==> src/rtl/fwd_ctrl.sv <==
// Forwarding and load-use hazard controller for the 5-stage MIPS core.
// Keeps a shadow copy of destination info per stage and drives the EX operand mux3 choose codes.
module fwd_ctrl #(
   parameter int REG_BITS  = 5,
   parameter int CNT_WIDTH = 32
) (
   input  logic                 clock,
   input  logic                 reset_n,
   input  logic [REG_BITS-1:0]  id_rs,
   input  logic [REG_BITS-1:0]  id_rt,
   input  logic [REG_BITS-1:0]  id_dest,
   input  logic                 id_reg_write,
   input  logic                 id_mem_read,
   input  logic                 hold,
   input  logic                 flush,
   output logic [1:0]           fwd_a,
   output logic [1:0]           fwd_b,
   output logic                 stall,
   output logic [CNT_WIDTH-1:0] stall_count
);

   typedef logic [REG_BITS-1:0] reg_t;

   typedef enum logic [1:0] {
      SEL_REG = 2'b00,
      SEL_MEM = 2'b01,
      SEL_WB  = 2'b10
   } choose_t;

   // Shadow pipeline state
   reg_t ex_rs, ex_rt, ex_dest;
   logic ex_we, ex_load;
   reg_t mem_dest;
   logic mem_we, mem_load;
   reg_t wb_dest;
   logic wb_we;

   logic    hazard;
   logic    bubble;
   choose_t fwd_a_next, fwd_b_next;

   // Choose code for one source of the instruction about to enter EX.
   // A load in EX cannot forward yet; the hazard logic delays its consumer one cycle.
   function automatic choose_t fwd_code(input reg_t src,
                                        input reg_t exd, input logic exw, input logic exl,
                                        input reg_t memd, input logic memw);
      choose_t code;
      code = SEL_REG;
      if (src != '0) begin
         if (exw && !exl && exd == src)
            code = SEL_MEM;
         else if (memw && memd == src)
            code = SEL_WB;
      end
      return code;
   endfunction

   assign hazard = ex_load && (ex_dest != '0) && ((ex_dest == id_rs) || (ex_dest == id_rt));
   assign stall  = hazard && !flush && !hold;
   assign bubble = stall || flush;

   // NOTE: every always_comb output gets a default first so no path can infer a latch.
   always_comb begin
      fwd_a_next = SEL_REG;
      fwd_b_next = SEL_REG;
      if (!bubble) begin
         fwd_a_next = fwd_code(id_rs, ex_dest, ex_we, ex_load, mem_dest, mem_we);
         fwd_b_next = fwd_code(id_rt, ex_dest, ex_we, ex_load, mem_dest, mem_we);
      end
   end

   // NOTE: state uses non-blocking assignments so every register samples pre-edge values.
   always_ff @(posedge clock) begin
      if (!reset_n) begin
         ex_rs       <= '0;
         ex_rt       <= '0;
         ex_dest     <= '0;
         ex_we       <= 1'b0;
         ex_load     <= 1'b0;
         mem_dest    <= '0;
         mem_we      <= 1'b0;
         mem_load    <= 1'b0;
         wb_dest     <= '0;
         wb_we       <= 1'b0;
         fwd_a       <= SEL_REG;
         fwd_b       <= SEL_REG;
         stall_count <= '0;
      end else if (!hold) begin
         mem_dest <= ex_dest;
         mem_we   <= ex_we;
         mem_load <= ex_load;
         wb_dest  <= mem_dest;
         wb_we    <= mem_we;

         if (bubble) begin
            ex_rs   <= '0;
            ex_rt   <= '0;
            ex_dest <= '0;
            ex_we   <= 1'b0;
            ex_load <= 1'b0;
         end else begin
            ex_rs   <= id_rs;
            ex_rt   <= id_rt;
            ex_dest <= id_dest;
            ex_we   <= id_reg_write;
            ex_load <= id_mem_read;
         end

         fwd_a <= fwd_a_next;
         fwd_b <= fwd_b_next;

         if (stall && (stall_count != '1))
            stall_count <= stall_count + CNT_WIDTH'(1);
      end
   end

   // A registered code must name the stage its producer now sits in.
   a_fwd_a_mem : assert property (@(posedge clock) disable iff (!reset_n)
      fwd_a == SEL_MEM |-> (ex_rs != '0 && mem_we && !mem_load && mem_dest == ex_rs));
   a_fwd_b_mem : assert property (@(posedge clock) disable iff (!reset_n)
      fwd_b == SEL_MEM |-> (ex_rt != '0 && mem_we && !mem_load && mem_dest == ex_rt));
   a_fwd_a_wb : assert property (@(posedge clock) disable iff (!reset_n)
      fwd_a == SEL_WB |-> (ex_rs != '0 && wb_we && wb_dest == ex_rs));
   a_fwd_b_wb : assert property (@(posedge clock) disable iff (!reset_n)
      fwd_b == SEL_WB |-> (ex_rt != '0 && wb_we && wb_dest == ex_rt));
   a_no_code3 : assert property (@(posedge clock) disable iff (!reset_n)
      fwd_a != 2'b11 && fwd_b != 2'b11);

endmodule

==> config.mk <==
export PLATFORM = ihp-sg13g2
export DESIGN_NAME = fwd_ctrl
export DESIGN_NICKNAME = d
export VERILOG_FILES = /design/src/rtl/fwd_ctrl.sv
export SDC_FILE = /design/constraint.sdc
export NUM_CORES = 1
export LEC_CHECK = 0
export BUFFER_PORTS_ARGS = -buffer_cell sg13g2_buf_2
export CAP_MARGIN = 15
export CORE_MARGIN = 20
export CORE_UTILIZATION = 51
export DETAILED_ROUTE_END_ITERATION = 16
export PLACE_DENSITY = 0.74
export SYNTH_ARGS = -nofsm -noshare
export SYNTH_HDL_FRONTEND = slang
export SYNTH_SLANG_ARGS = --single-unit
==> constraint.sdc <==
create_clock -name clock -period 1.35 [get_ports clock]
set_input_delay 0.135 -clock clock [delete_from_list [all_inputs] [get_ports clock]]
set_output_delay 0.135 -clock clock [all_outputs]
set_load 0.01 [all_outputs]
### Word level (Yosys, flattened, before mapping)

Index checks and enable logic that the tools add are counted.
W data, S select, Z words.

| operators by class | value |
|---|---|
| add/subtract/negate cells | 1 |
| eq/ne operators | 5 |
| muxes and demuxes | 11 |
| bitwise logic cells | 1 |
| reductions and logical operators | 19 |

Operators by type and width:

| kind | number |
|---|---|
| $add A32 B1 Y32 const B | 1 |
| $ne A32 B32 Y1 const B | 1 |
| $eq A5 B5 Y1 | 4 |
| $mux W2 | 8 |
| $reduce_bool A5 Y1 | 3 |
| $logic_and A1 B1 Y1 | 10 |
| $mux W5 | 1 |
| $logic_not A1 Y1 | 3 |
| $logic_or A1 B1 Y1 | 2 |
| $mux W1 | 2 |
| $reduce_and A2 Y1 | 1 |
| $not A1 Y1 | 1 |

| storage, ports and cells | value |
|---|---|
| flip-flop bits (word level) | 49 |
| input bits | 21 |
| output and inout bits | 37 |
| word-level logic and storage cells | 45 |

### Logic depth before layout (Yosys ltp)

Gate-level depths: netlist of the first run.

| depth | value |
|---|---|
| depth in word-level cells | 7 |
| depth in mapped cells | 8 |
| gate-level depth less buffers | 6 |

### Worst setup path before layout of the first run

OpenSTA, ideal clock, no wires.

| path | value |
|---|---|
| kind | register to register |
| start | reg stall_count[6] |
| end | reg stall_count[28] |
| data arrival time | 1.334 ns |
| required time | 1.228 ns |
| setup slack | -0.106 ns |
| stages on the path, launching flop included | 8 |
| buffers on the path | 1 |
| path through | dfrbpq_1 > and4_2 > and4_1 > nand3b_1 > or4_1 > buf_2 > nor3_1 > mux2_1 |

| on the way | value |
|---|---|
| word-level cells in the longest chain between the ends | 3 |

RTL lines:

| what | line | source |
|---|---|---|
| start, declared | 19 | `output logic [CNT_WIDTH-1:0] stall_count` |
| start signal, assigned | 113 | `stall_count <= stall_count + CNT_WIDTH'(1);` |
| branches (longest 3 deep; another with $add A32 B1 Y32) | -- |  |

Several ways; the timed one is not identified.
A chain may end at the register's enable or synchronous reset.

### Worst setup path in the final report of the first run

| path | value |
|---|---|
| start | reg stall_count[8] |
| end | reg stall_count[22] |

The elaborated chain is that of the path after synthesis.

==> impl_metrics.env, run 1 <==
export IMPL_outcome="complete, but fails checks"
export IMPL_violations="negative setup slack"
export IMPL_ys_types=33
export IMPL_vias_per_cell=5.47
export IMPL_maxSlewViolCount=0
export IMPL_drive_gt1_share_pct=25.2
export IMPL_ys_seq_elements=49
export IMPL_critPathKind="reg -> reg"
export IMPL_leakage_nw=196
export IMPL_synth_most_common_cell="dfrbpq_1"
export IMPL_ys_warn_count=1
export IMPL_fin_skew_ns=0.00608
export IMPL_yosysTopAreaCellShare_pct=47.3
export IMPL_crit_path_start_kind="register"
export IMPL_dr_pass1_iters=4
export IMPL_fin_ws_ns=-0.0989
export IMPL_numClockSinks=49
export IMPL_overflow=0
export IMPL_wl_per_cell_um=21.9
export IMPL_portBuffers=57
export IMPL_syn_avg_cell_area_um2=16.3
export IMPL_finalHoldViolations=0
export IMPL_drv_cap=0
export IMPL_initial_core_util_pct=54.0
export IMPL_ir_worst_vdd_uv=8840
export IMPL_hold_class="in -> reg"
export IMPL_rsz0062_at_grt="true"
export IMPL_fin_util_pct=72.2
export IMPL_fmax_mhz=690
export IMPL_die_area_um2=19500
export IMPL_yosys_top_cells_area="dfrbpq_1, a21oi_1, xor2_1"
export IMPL_syn_cell_area_um2=5070
export IMPL_clk_pin_slew_worst_paths_ns=0.05
export IMPL_wirelength_um=10800
export IMPL_route_detailed_drc=0
export IMPL_dpl_worst_slack_ns=-0.0492
export IMPL_finalSetupViolations=20
export IMPL_relSlewSlack_pct=90.6
export IMPL_yosys_top_cells_count="dfrbpq_1, a21oi_1, nand2_1, nor2_1, nand3_1"
export IMPL_total_power_mw=2.72
export IMPL_post_dp_hpwl_um=8200
export IMPL_antenna_found_initial=0
export IMPL_io_pins=58
export IMPL_worst_pin_slew_ns=0.236
export IMPL_clockBufferDepth=2
export IMPL_grt_pass1_wl_um=16200
export IMPL_rows=25
export IMPL_n_fill_cell=460
export IMPL_end_kind="register"
export IMPL_synth_top_area_cell="dfrbpq_1"
export IMPL_grt_pass1_vias=2633
export IMPL_crit_required_ns=1.45
export IMPL_hold_ws_ns=0.0789
export IMPL_dp_cells=457
export IMPL_fin_cells=492
export IMPL_crit_path_max_fanout=7
export IMPL_h_tree_depth=3
export IMPL_cts_buffers=9
export IMPL_globalplace_congestion=0.511
export IMPL_design_final_nets=508
export IMPL_cts_root_buf="buf_4"
export IMPL_powerDensity_nw_per_um2=402
export IMPL_seq_area_frac_synth_pct=47.3
export IMPL_drt_iter0_drc=158
export IMPL_grtUsageTotal_pct=7.29
export IMPL_fanout_violations=0
export IMPL_die_y_um=140
export IMPL_die_width_um=140
export IMPL_insertion_delay_ns=0.24
export IMPL_post_route_min_period_ns=1.45
export IMPL_ant_nets=0
export IMPL_syn_to_final_growth_pct=33.6
export IMPL_tritoncts="done"
export IMPL_synthFlopType="dfrbpq_1"
export IMPL_syn_inst=312
export IMPL_crit_arrival_ns=1.55
export IMPL_vias=2691
export IMPL_post_route_period_util_pct=107
export IMPL_n_tap_cell=0
export IMPL_coreArea_um2=9390
export IMPL_grt_max_degree=9
export IMPL_diodes=0
routing by layer:
layer   wire, um  GRT usage [%]  vias to the layer above  part of all wire [%]
Metal1         -              -                     1438                     -
Metal2      6030           19.1                     1192                    56
Metal3      4440           11.1                       61                    41
Metal4       305              0                        0                   2.8
Metal5         0              0                        -                     0
cells in the final DEF (no fill, tap or decap), types with 2 or more instances in the layout:
cell       n
dfrbpq_2  18
buf_4     11
nand3b_1   2
nand2b_1  10
a22oi_1    3
and4_1     6
nand3_1   20
xor2_1    15
or3_1     11
nor4_1     5
xnor2_1   14
inv_1     20
nor4_2     6
nand2_1   26
and2_1     7
nor3_2     4
buf_2     66
buf_8      6
and3_1     3
dfrbpq_1  31
nand4_1    9
a21oi_2    6
nor2_2     3
or4_1      6
o21ai_1   16
tiehi     49
buf_1     58
mux2_1     7
nor2_1    25
a21oi_1   21
stage by stage:
step | TNS, ns | cell area (um^2)
detailed placement | -0.328 | 6290
CTS | -0.0810 | 6590
floorplan | -0.0103 | 5490
global route | -2.27 | 6780
finish | -0.513 | 6780
global placement | -0.0755 | 6290
flip-flops by register name, summed over array words and instances, names as in the netlist:
| name | count |
|---|---|
| stall_count | 32 |
| ex_dest | 5 |
| mem_dest | 5 |
| fwd_a | 2 |
| fwd_b | 2 |
| ex_load | 1 |
| ex_we | 1 |
| mem_we | 1 |
worst max-delay path, cell delays in order (launching register included):
cell      delay, ns
dfrbpq_2       0.19
and4_2         0.20
and4_1         0.17
nand3b_1       0.15
or4_1          0.23
buf_4          0.11
or3_1          0.15
a21oi_1        0.10
layout make-up:
class / instances / area [um^2] / share of cell area, %
Sequential cell: 49 / 2430 / 35.9
Multi-Input combinational cell: 232 / 2550 / 37.7
Clock inverter: 7 / 38.1 / 0.562
Tie cell: 49 / 356 / 5.25
Clock buffer: 9 / 131 / 1.93
Inverter: 14 / 78.0 / 1.15
Timing Repair Buffer: 132 / 1190 / 17.6
worst paths after layout:
path                               startpoint                      endpoint  slack, ns  cells after the start
setup / recovery  stall_count[8]$_SDFFE_PN0P_  stall_count[22]$_SDFFE_PN0P_       -0.1                      7
hold / removal                     id_dest[1]       ex_dest[1]$_SDFFE_PN0N_       0.08                      3
setup reg to reg  stall_count[8]$_SDFFE_PN0P_  stall_count[22]$_SDFFE_PN0P_       -0.1                      7
hold reg to reg         fwd_a[1]$_SDFFE_PN0N_         fwd_a[1]$_SDFFE_PN0N_       0.31                      2
cells by family (layout without fill, tap and decap cells):
group / count (synthesis) / in the layout / synth area share [%]
and+or+nand+nor: 149 / 149 / 28.6
DFF: 49 / 49 / 47.3
buffers and inverters: 30 / 162 / 4.51
xor gates and xnor gates: 29 / 29 / 8.30
AOI/OAI and AO/OA: 47 / 47 / 8.62
muxes: 7 / 7 / 2.50
other: 1 / 49 / 0.143
repair_timing:
item	4_1_cts	5_1_grt
setup buffers	10	11
pin swaps	11	21
hold buffers	0	0
gates resized for setup	12	22
setup endpoints to repair	22	41
where the power goes:
group	internal, mW	switching (mW)	total (mW)
Clock	0.262	0.339	0.601
Sequential	1.97	0.00768	1.98
Combinational	0.0592	0.0832	0.142
Total	2.29	0.430	2.72
Power figures use the tool's default switching activity.
==> inputs of run 2 (changes only) <==
--- a/config.mk
+++ b/config.mk
@@ -11,6 +11,7 @@
 export CORE_UTILIZATION = 51
 export DETAILED_ROUTE_END_ITERATION = 16
 export PLACE_DENSITY = 0.74
+export SETUP_SLACK_MARGIN = 0.05
 export SYNTH_ARGS = -nofsm -noshare
 export SYNTH_HDL_FRONTEND = slang
 export SYNTH_SLANG_ARGS = --single-unit
==> run 2 against run 1 <==
The flow still finishes with violations (negative setup slack). Sequential cell count stayed put. Die area is the same. Register-to-register slack improved by 0.08 ns. Hold slack about the same. Highest routed layer unchanged.
==> impl_metrics.env, run 2 (same netlist as run 1, synthesis figures left out) <==
export IMPL_violations="negative setup slack"
export IMPL_hold_class="in -> reg"
export IMPL_post_route_min_period_ns=1.37
export IMPL_fanout_violations=0
export IMPL_die_area_um2=19500
export IMPL_top_register="stall_count"
export IMPL_fin_skew_ns=0.00778
export IMPL_wl_metal3_um=4280
export IMPL_syn_to_final_growth_pct=34.3
export IMPL_wl_metal4_um=252
export IMPL_finalHoldViolations=0
export IMPL_wirelength_um=10300
export IMPL_finalSetupViolations=13
export IMPL_relSlewSlack_pct=92.5
export IMPL_drt_iter0_drc=169
export IMPL_clk_pin_slew_worst_paths_ns=0.05
export IMPL_min_path_cells=3
export IMPL_coreArea_um2=9390
export IMPL_crit_path_max_fanout=8
export IMPL_wl_per_cell_um=20.7
export IMPL_drv_cap=0
export IMPL_die_y_um=140
export IMPL_ff2ff_path_depth=8
export IMPL_end_kind="register"
export IMPL_clockBufferDepth=2
export IMPL_crit_path_start_kind="register"
export IMPL_maxSlewViolCount=0
export IMPL_wirelength_metal2_um=5800
export IMPL_tritoncts="done"
export IMPL_rows=25
export IMPL_overflow=0
export IMPL_die_width_um=140
export IMPL_crit_required_ns=1.46
export IMPL_initial_core_util_pct=54.0
export IMPL_n_tap_cell=0
export IMPL_numClockSinks=49
export IMPL_design_area_um2=6810
export IMPL_h_tree_depth=3
export IMPL_grt_max_degree=9
export IMPL_grtUsageTotal_pct=7.15
export IMPL_fin_ws_ns=-0.0231
export IMPL_top_layer_used="Metal4"
export IMPL_post_dp_cell_area_um2=6330
export IMPL_grt_pass1_vias=2571
export IMPL_diodes=0
export IMPL_critPathKind="reg -> reg"
export IMPL_vias_per_cell=5.28
export IMPL_cts_buffers=9
export IMPL_vias=2637
export IMPL_cts_root_buf="buf_4"
export IMPL_r2r_start="ex_dest[2]$_SDFFE_PN0N_"
export IMPL_powerDensity_nw_per_um2=398
export IMPL_ant_nets=0
export IMPL_min_from="id_dest[0]"
export IMPL_holdPathEnd="ex_dest[0]$_SDFFE_PN0N_"
export IMPL_largest_reg_flops=32
export IMPL_r2r_slack_ns=-0.02
export IMPL_max_stage_delay_ns=0.29
export IMPL_antenna_found_initial=0
export IMPL_portBuffers=57
export IMPL_dr_pass1_iters=4
export IMPL_post_dp_hpwl_um=7870
export IMPL_grt_pass1_wl_um=15900
export IMPL_reg_top3="stall_count (32), ex_dest (5), mem_dest (5)"
export IMPL_rsz0062_at_grt="true"
export IMPL_total_power_mw=2.71
export IMPL_crit_arrival_ns=1.48
export IMPL_cp_slowest_cell="or4_2"
export IMPL_leakage_nw=196
export IMPL_globalplace_congestion=0.494
export IMPL_r2r_end="stall_count[10]$_SDFFE_PN0P_"
export IMPL_path_cells="xor2_1 > nor3_2 > a22oi_1 > buf_4 > or4_2 > buf_8 > or3_1 > a21oi_2"
export IMPL_design_final_nets=515
export IMPL_ir_worst_vdd_uv=4550
export IMPL_fmax_mhz=728
export IMPL_post_route_period_util_pct=102
export IMPL_layout_commonest_cell="buf_1"
export IMPL_io_pins=58
export IMPL_route_detailed_drc=0
export IMPL_insertion_delay_ns=0.23
export IMPL_outcome="complete, but fails checks"
export IMPL_worst_pin_slew_ns=0.188
export IMPL_drive_gt1_share_pct=24.2
export IMPL_layout_common_cells="buf_1, buf_2, tiehi"
## run 2: cell types whose count changed in the layout (fill, tap and decap cells not counted)
| cell | previous run | this run |
|---|---|---|
| buf_1 | 58 | 67 |
| a21oi_1 | 21 | 23 |
| a21oi_2 | 6 | 4 |
| buf_2 | 66 | 65 |
| buf_8 | 6 | 5 |
| nand2_1 | 26 | 27 |
| nand2_2 | 1 | 0 |
| nor2_1 | 25 | 24 |
| nor2_2 | 3 | 4 |
| nor4_1 | 5 | 4 |
| nor4_2 | 6 | 7 |
## run 2: how the worst max path moves through the flow
stage | startpoint | to | slack [ns]
6_report | ex_dest[2]$_SDFFE_PN0N_ | stall_count[10]$_SDFFE_PN0P_ | -0.02
5_1_grt | stall_count[8]$_SDFFE_PN0P_ | stall_count[26]$_SDFFE_PN0P_ | -0.11
3_5_place_dp | ex_dest[1]$_SDFFE_PN0N_ | stall_count[12]$_SDFFE_PN0P_ | -0.02
4_1_cts | stall_count[8]$_SDFFE_PN0P_ | stall_count[29]$_SDFFE_PN0P_ | -0.02
3_3_place_gp | stall_count[8]$_SDFFE_PN0P_ | stall_count[28]$_SDFFE_PN0P_ | 0.01
2_1_floorplan | stall_count[13]$_SDFFE_PN0P_ | stall_count[28]$_SDFFE_PN0P_ | -0.005
## run 2: cell type report
| class | count | area [um^2] |
|---|---|---|
| clock buffers | 9 | 131 |
| clock inverters | 7 | 38.1 |
| fillers | 445 | 2580 |
| inverters | 14 | 78.0 |
| multi-input cells | 232 | 2550 |
| flip-flops and latches | 49 | 2430 |
| tie cells | 49 | 356 |
| repair buffers | 139 | 1220 |
## run 2: stage by stage
step	utilization, %	hold WS (ns)	setup slack (ns)	TNS, ns	instances
after global placement	67.4	0.288	0.0142	0	461
after detailed placement	67.4	0.289	-0.0245	-0.0688	461
after CTS	71.0	0.0707	-0.0215	-0.0831	490
after floorplan	-	0.249	-0.00515	-0.0103	360
final	72.5	0.0791	-0.0231	-0.138	499
after global routing	72.5	0.0599	-0.106	-1.46	499
## run 2: what timing repair did
item / in CTS / in global routing
setup endpoints to repair: 32 / 40
setup buffers: 14 / 11
hold buffers: 0 / 0
hold endpoints to repair: 0 / 0
resized for setup: 14 / 13
pin swaps: 23 / 28
## run 2: power by group
part	switching, mW	total, mW	internal, mW
Sequential	0.00776	1.98	1.97
Clock	0.325	0.586	0.261
Combinational	0.0865	0.147	0.0602
Total	0.419	2.71	2.29
## run 2: critical path: cells and delay by family (launching register included)
family | cells | cell delay (ns)
buf+inv | 2 | 0.22
xor+xnor | 1 | 0.11
flops | 1 | 0.21
compound gates | 2 | 0.17
simple gates | 3 | 0.54
## run 2: per-layer routing
layer,global-route usage (%),up-vias
Metal1,-,1453
Metal2,18.9,1132
Metal3,10.7,52
Metal4,0,0
Metal5,0,-
==> inputs of run 3 (changes only) <==
--- a/config.mk
+++ b/config.mk
@@ -5,10 +5,13 @@
 export SDC_FILE = /design/constraint.sdc
 export NUM_CORES = 1
 export LEC_CHECK = 0
+export ABC_CLOCK_PERIOD_IN_PS = 1350
 export BUFFER_PORTS_ARGS = -buffer_cell sg13g2_buf_2
 export CAP_MARGIN = 15
+export CELL_PAD_IN_SITES_DETAIL_PLACEMENT = 1
+export CELL_PAD_IN_SITES_GLOBAL_PLACEMENT = 1
 export CORE_MARGIN = 20
-export CORE_UTILIZATION = 51
+export CORE_UTILIZATION = 40
 export DETAILED_ROUTE_END_ITERATION = 16
 export PLACE_DENSITY = 0.74
 export SETUP_SLACK_MARGIN = 0.05
==> run 3 against run 2 <==
The flow still finishes with violations (negative setup slack). Total power rose by 0.67%. First-iteration DRC count down 22%. Sequential cell count is the same. Die area up 19%. Clock skew about the same. Clock power grew 3.9%. Sequential share of layout area is 0.22 points lower. Routed wire length is 11% higher. Clock-buffer cell count unchanged. Register-to-register slack about the same. Sequential power about the same. Non-clock buffer count is 1 lower.
==> impl_metrics.env, run 3 (same netlist as run 1, synthesis figures left out) <==
export IMPL_route_detailed_drc=0
export IMPL_min_from="id_mem_read"
export IMPL_crit_path_max_fanout=5
export IMPL_hold_class="in -> reg"
export IMPL_total_power_mw=2.73
export IMPL_vias=2665
export IMPL_design_final_nets=514
export IMPL_outcome="complete, but fails checks"
export IMPL_combinationalPowerShare_pct=5.2
export IMPL_holdPathEnd="ex_load$_SDFFE_PN0N_"
export IMPL_post_dp_cell_area_um2=6350
export IMPL_crit_path_start_kind="register"
export IMPL_die_area_um2=23300
export IMPL_fmax_mhz=730
export IMPL_die_width_um=153
export IMPL_wirelength_um=11500
export IMPL_intPower_mw=2.29
export IMPL_max_stage_delay_ns=0.27
export IMPL_dp_cells=463
export IMPL_fanout_violations=0
export IMPL_hold_ws_ns=0.0799
export IMPL_finalSetupViolations=9
export IMPL_violations="negative setup slack"
export IMPL_ir_worst_vdd_uv=3560
export IMPL_power_frac_seq_pct=72.5
export IMPL_tritoncts="done"
export IMPL_n_fill_cell=873
export IMPL_vias_per_cell=5.35
export IMPL_crit_arrival_ns=1.49
export IMPL_layout_commonest_cell="buf_2"
export IMPL_syn_to_final_growth_pct=35.0
export IMPL_largest_reg_flops=32
export IMPL_grtUsageTotal_pct=6.58
export IMPL_critPathKind="reg -> reg"
export IMPL_r2r_start="stall_count[7]$_SDFFE_PN0P_"
export IMPL_antenna_found_initial=0
export IMPL_n_tap_cell=0
export IMPL_cts_root_buf="buf_4"
export IMPL_dr_pass1_iters=4
export IMPL_fin_cells=498
export IMPL_top_register="stall_count"
export IMPL_crit_required_ns=1.47
export IMPL_reg_top3="stall_count (32), ex_dest (5), mem_dest (5)"
export IMPL_h_tree_depth=3
export IMPL_diodes=0
export IMPL_post_route_period_util_pct=101
export IMPL_worst_pin_slew_ns=0.208
export IMPL_layout_common_cells="buf_2, buf_1, tiehi"
export IMPL_insertion_delay_ns=0.24
export IMPL_fin_skew_ns=0.00756
export IMPL_min_path_cells=3
export IMPL_r2r_slack_ns=-0.02
export IMPL_initial_core_util_pct=41.2
export IMPL_io_pins=58
export IMPL_wl_per_cell_um=23.1
export IMPL_rows=29
export IMPL_powerDensity_nw_per_um2=399
export IMPL_post_dp_hpwl_um=9010
export IMPL_path_cells="and4_2 > and4_1 > nand3b_1 > or4_1 > nor3_2 > mux2_1"
export IMPL_drive_gt1_share_pct=24.7
export IMPL_ff2ff_path_depth=6
export IMPL_design_area_um2=6850
export IMPL_maxSlewViolCount=0
export IMPL_grt_pass1_vias=2796
export IMPL_end_kind="register"
export IMPL_drt_iter0_drc=132
export IMPL_clockBufferDepth=2
export IMPL_power_share_clock_pct=22.3
export IMPL_coreArea_um2=12300
export IMPL_cts_buffers=9
export IMPL_drv_cap=0
export IMPL_rsz0062_at_grt="true"
export IMPL_grt_pass1_wl_um=17900
export IMPL_relSlewSlack_pct=91.7
export IMPL_swShare_pct=16.1
export IMPL_globalplace_congestion=0.510
export IMPL_r2r_end="stall_count[29]$_SDFFE_PN0P_"
export IMPL_switchingPower_mw=0.440
export IMPL_finalHoldViolations=0
export IMPL_numClockSinks=49
export IMPL_die_y_um=153
export IMPL_grt_max_degree=9
export IMPL_overflow=0
export IMPL_dpl_worst_slack_ns=-0.0482
export IMPL_portBuffers=57
export IMPL_ant_nets=0
export IMPL_leakage_nw=321
export IMPL_fin_ws_ns=-0.0202
export IMPL_clk_pin_slew_worst_paths_ns=0.05
export IMPL_cp_slowest_cell="or4_1"
export IMPL_post_route_min_period_ns=1.37
[run 3: layout make-up]
class | instances | area, um^2 | share of cell area (%)
inverters | 14 | 81.6 | 1.19
flip-flops and latches | 49 | 2430 | 35.5
clock inverters | 7 | 38.1 | 0.556
tie cells | 49 | 356 | 5.19
repair buffers | 138 | 1260 | 18.4
multi-input cells | 232 | 2550 | 37.2
clock buffers | 9 | 131 | 1.91
[run 3: repair_timing]
action                                  in CTS  in global routing
gates resized for setup                     15                 15
hold buffers                                 0                  0
endpoints found under the setup margin      39                 42
setup buffers                                8                 12
pin swaps                                   16                 27
[run 3: routing by layer]
layer	vias up	global-route usage (%)	routed length, um
Metal1	1452	-	-
Metal2	1188	18.1	6730
Metal3	25	9.35	4670
Metal4	0	0	104
Metal5	-	0	0
[run 3: power groups by stage]
stage | clock network, mW | logic, mW | registers (mW)
2_1_floorplan | 0 | 0.0814 | 2.01
3_3_place_gp | 0 | 0.130 | 2.01
3_5_place_dp | 0 | 0.134 | 2.01
4_1_cts | 0.635 | 0.135 | 1.98
5_1_grt | 0.694 | 0.159 | 1.97
6_report | 0.609 | 0.143 | 1.98
[run 3: critical path, delay by kind of cell, from the launching register on]
family	cells	cell delay [ns]
simple gates	5	0.88
flops	1	0.19
mux	1	0.19
[run 3: how the worst max path moves through the flow]
stage                                       from                           end  slack, ns  cells after the start
floorplan           stall_count[13]$_SDFFE_PN0P_  stall_count[28]$_SDFFE_PN0P_     -0.005                      7
global placement         ex_dest[1]$_SDFFE_PN0N_  stall_count[11]$_SDFFE_PN0P_      -0.02                      8
detailed placement       ex_dest[4]$_SDFFE_PN0N_  stall_count[12]$_SDFFE_PN0P_      -0.05                      8
CTS                      ex_dest[1]$_SDFFE_PN0N_  stall_count[29]$_SDFFE_PN0P_      -0.03                      7
global route             ex_dest[1]$_SDFFE_PN0N_  stall_count[12]$_SDFFE_PN0P_      -0.09                      9
finish               stall_count[7]$_SDFFE_PN0P_  stall_count[29]$_SDFFE_PN0P_      -0.02                      6
[run 3: metrics by stage]
step	setup TNS [ns]	util (%)
floorplan	-0.0103	-
global placement	-0.102	51.6
detailed placement	-0.437	51.6
CTS	-0.169	54.0
global route	-2.34	55.6
finish	-0.0717	55.6
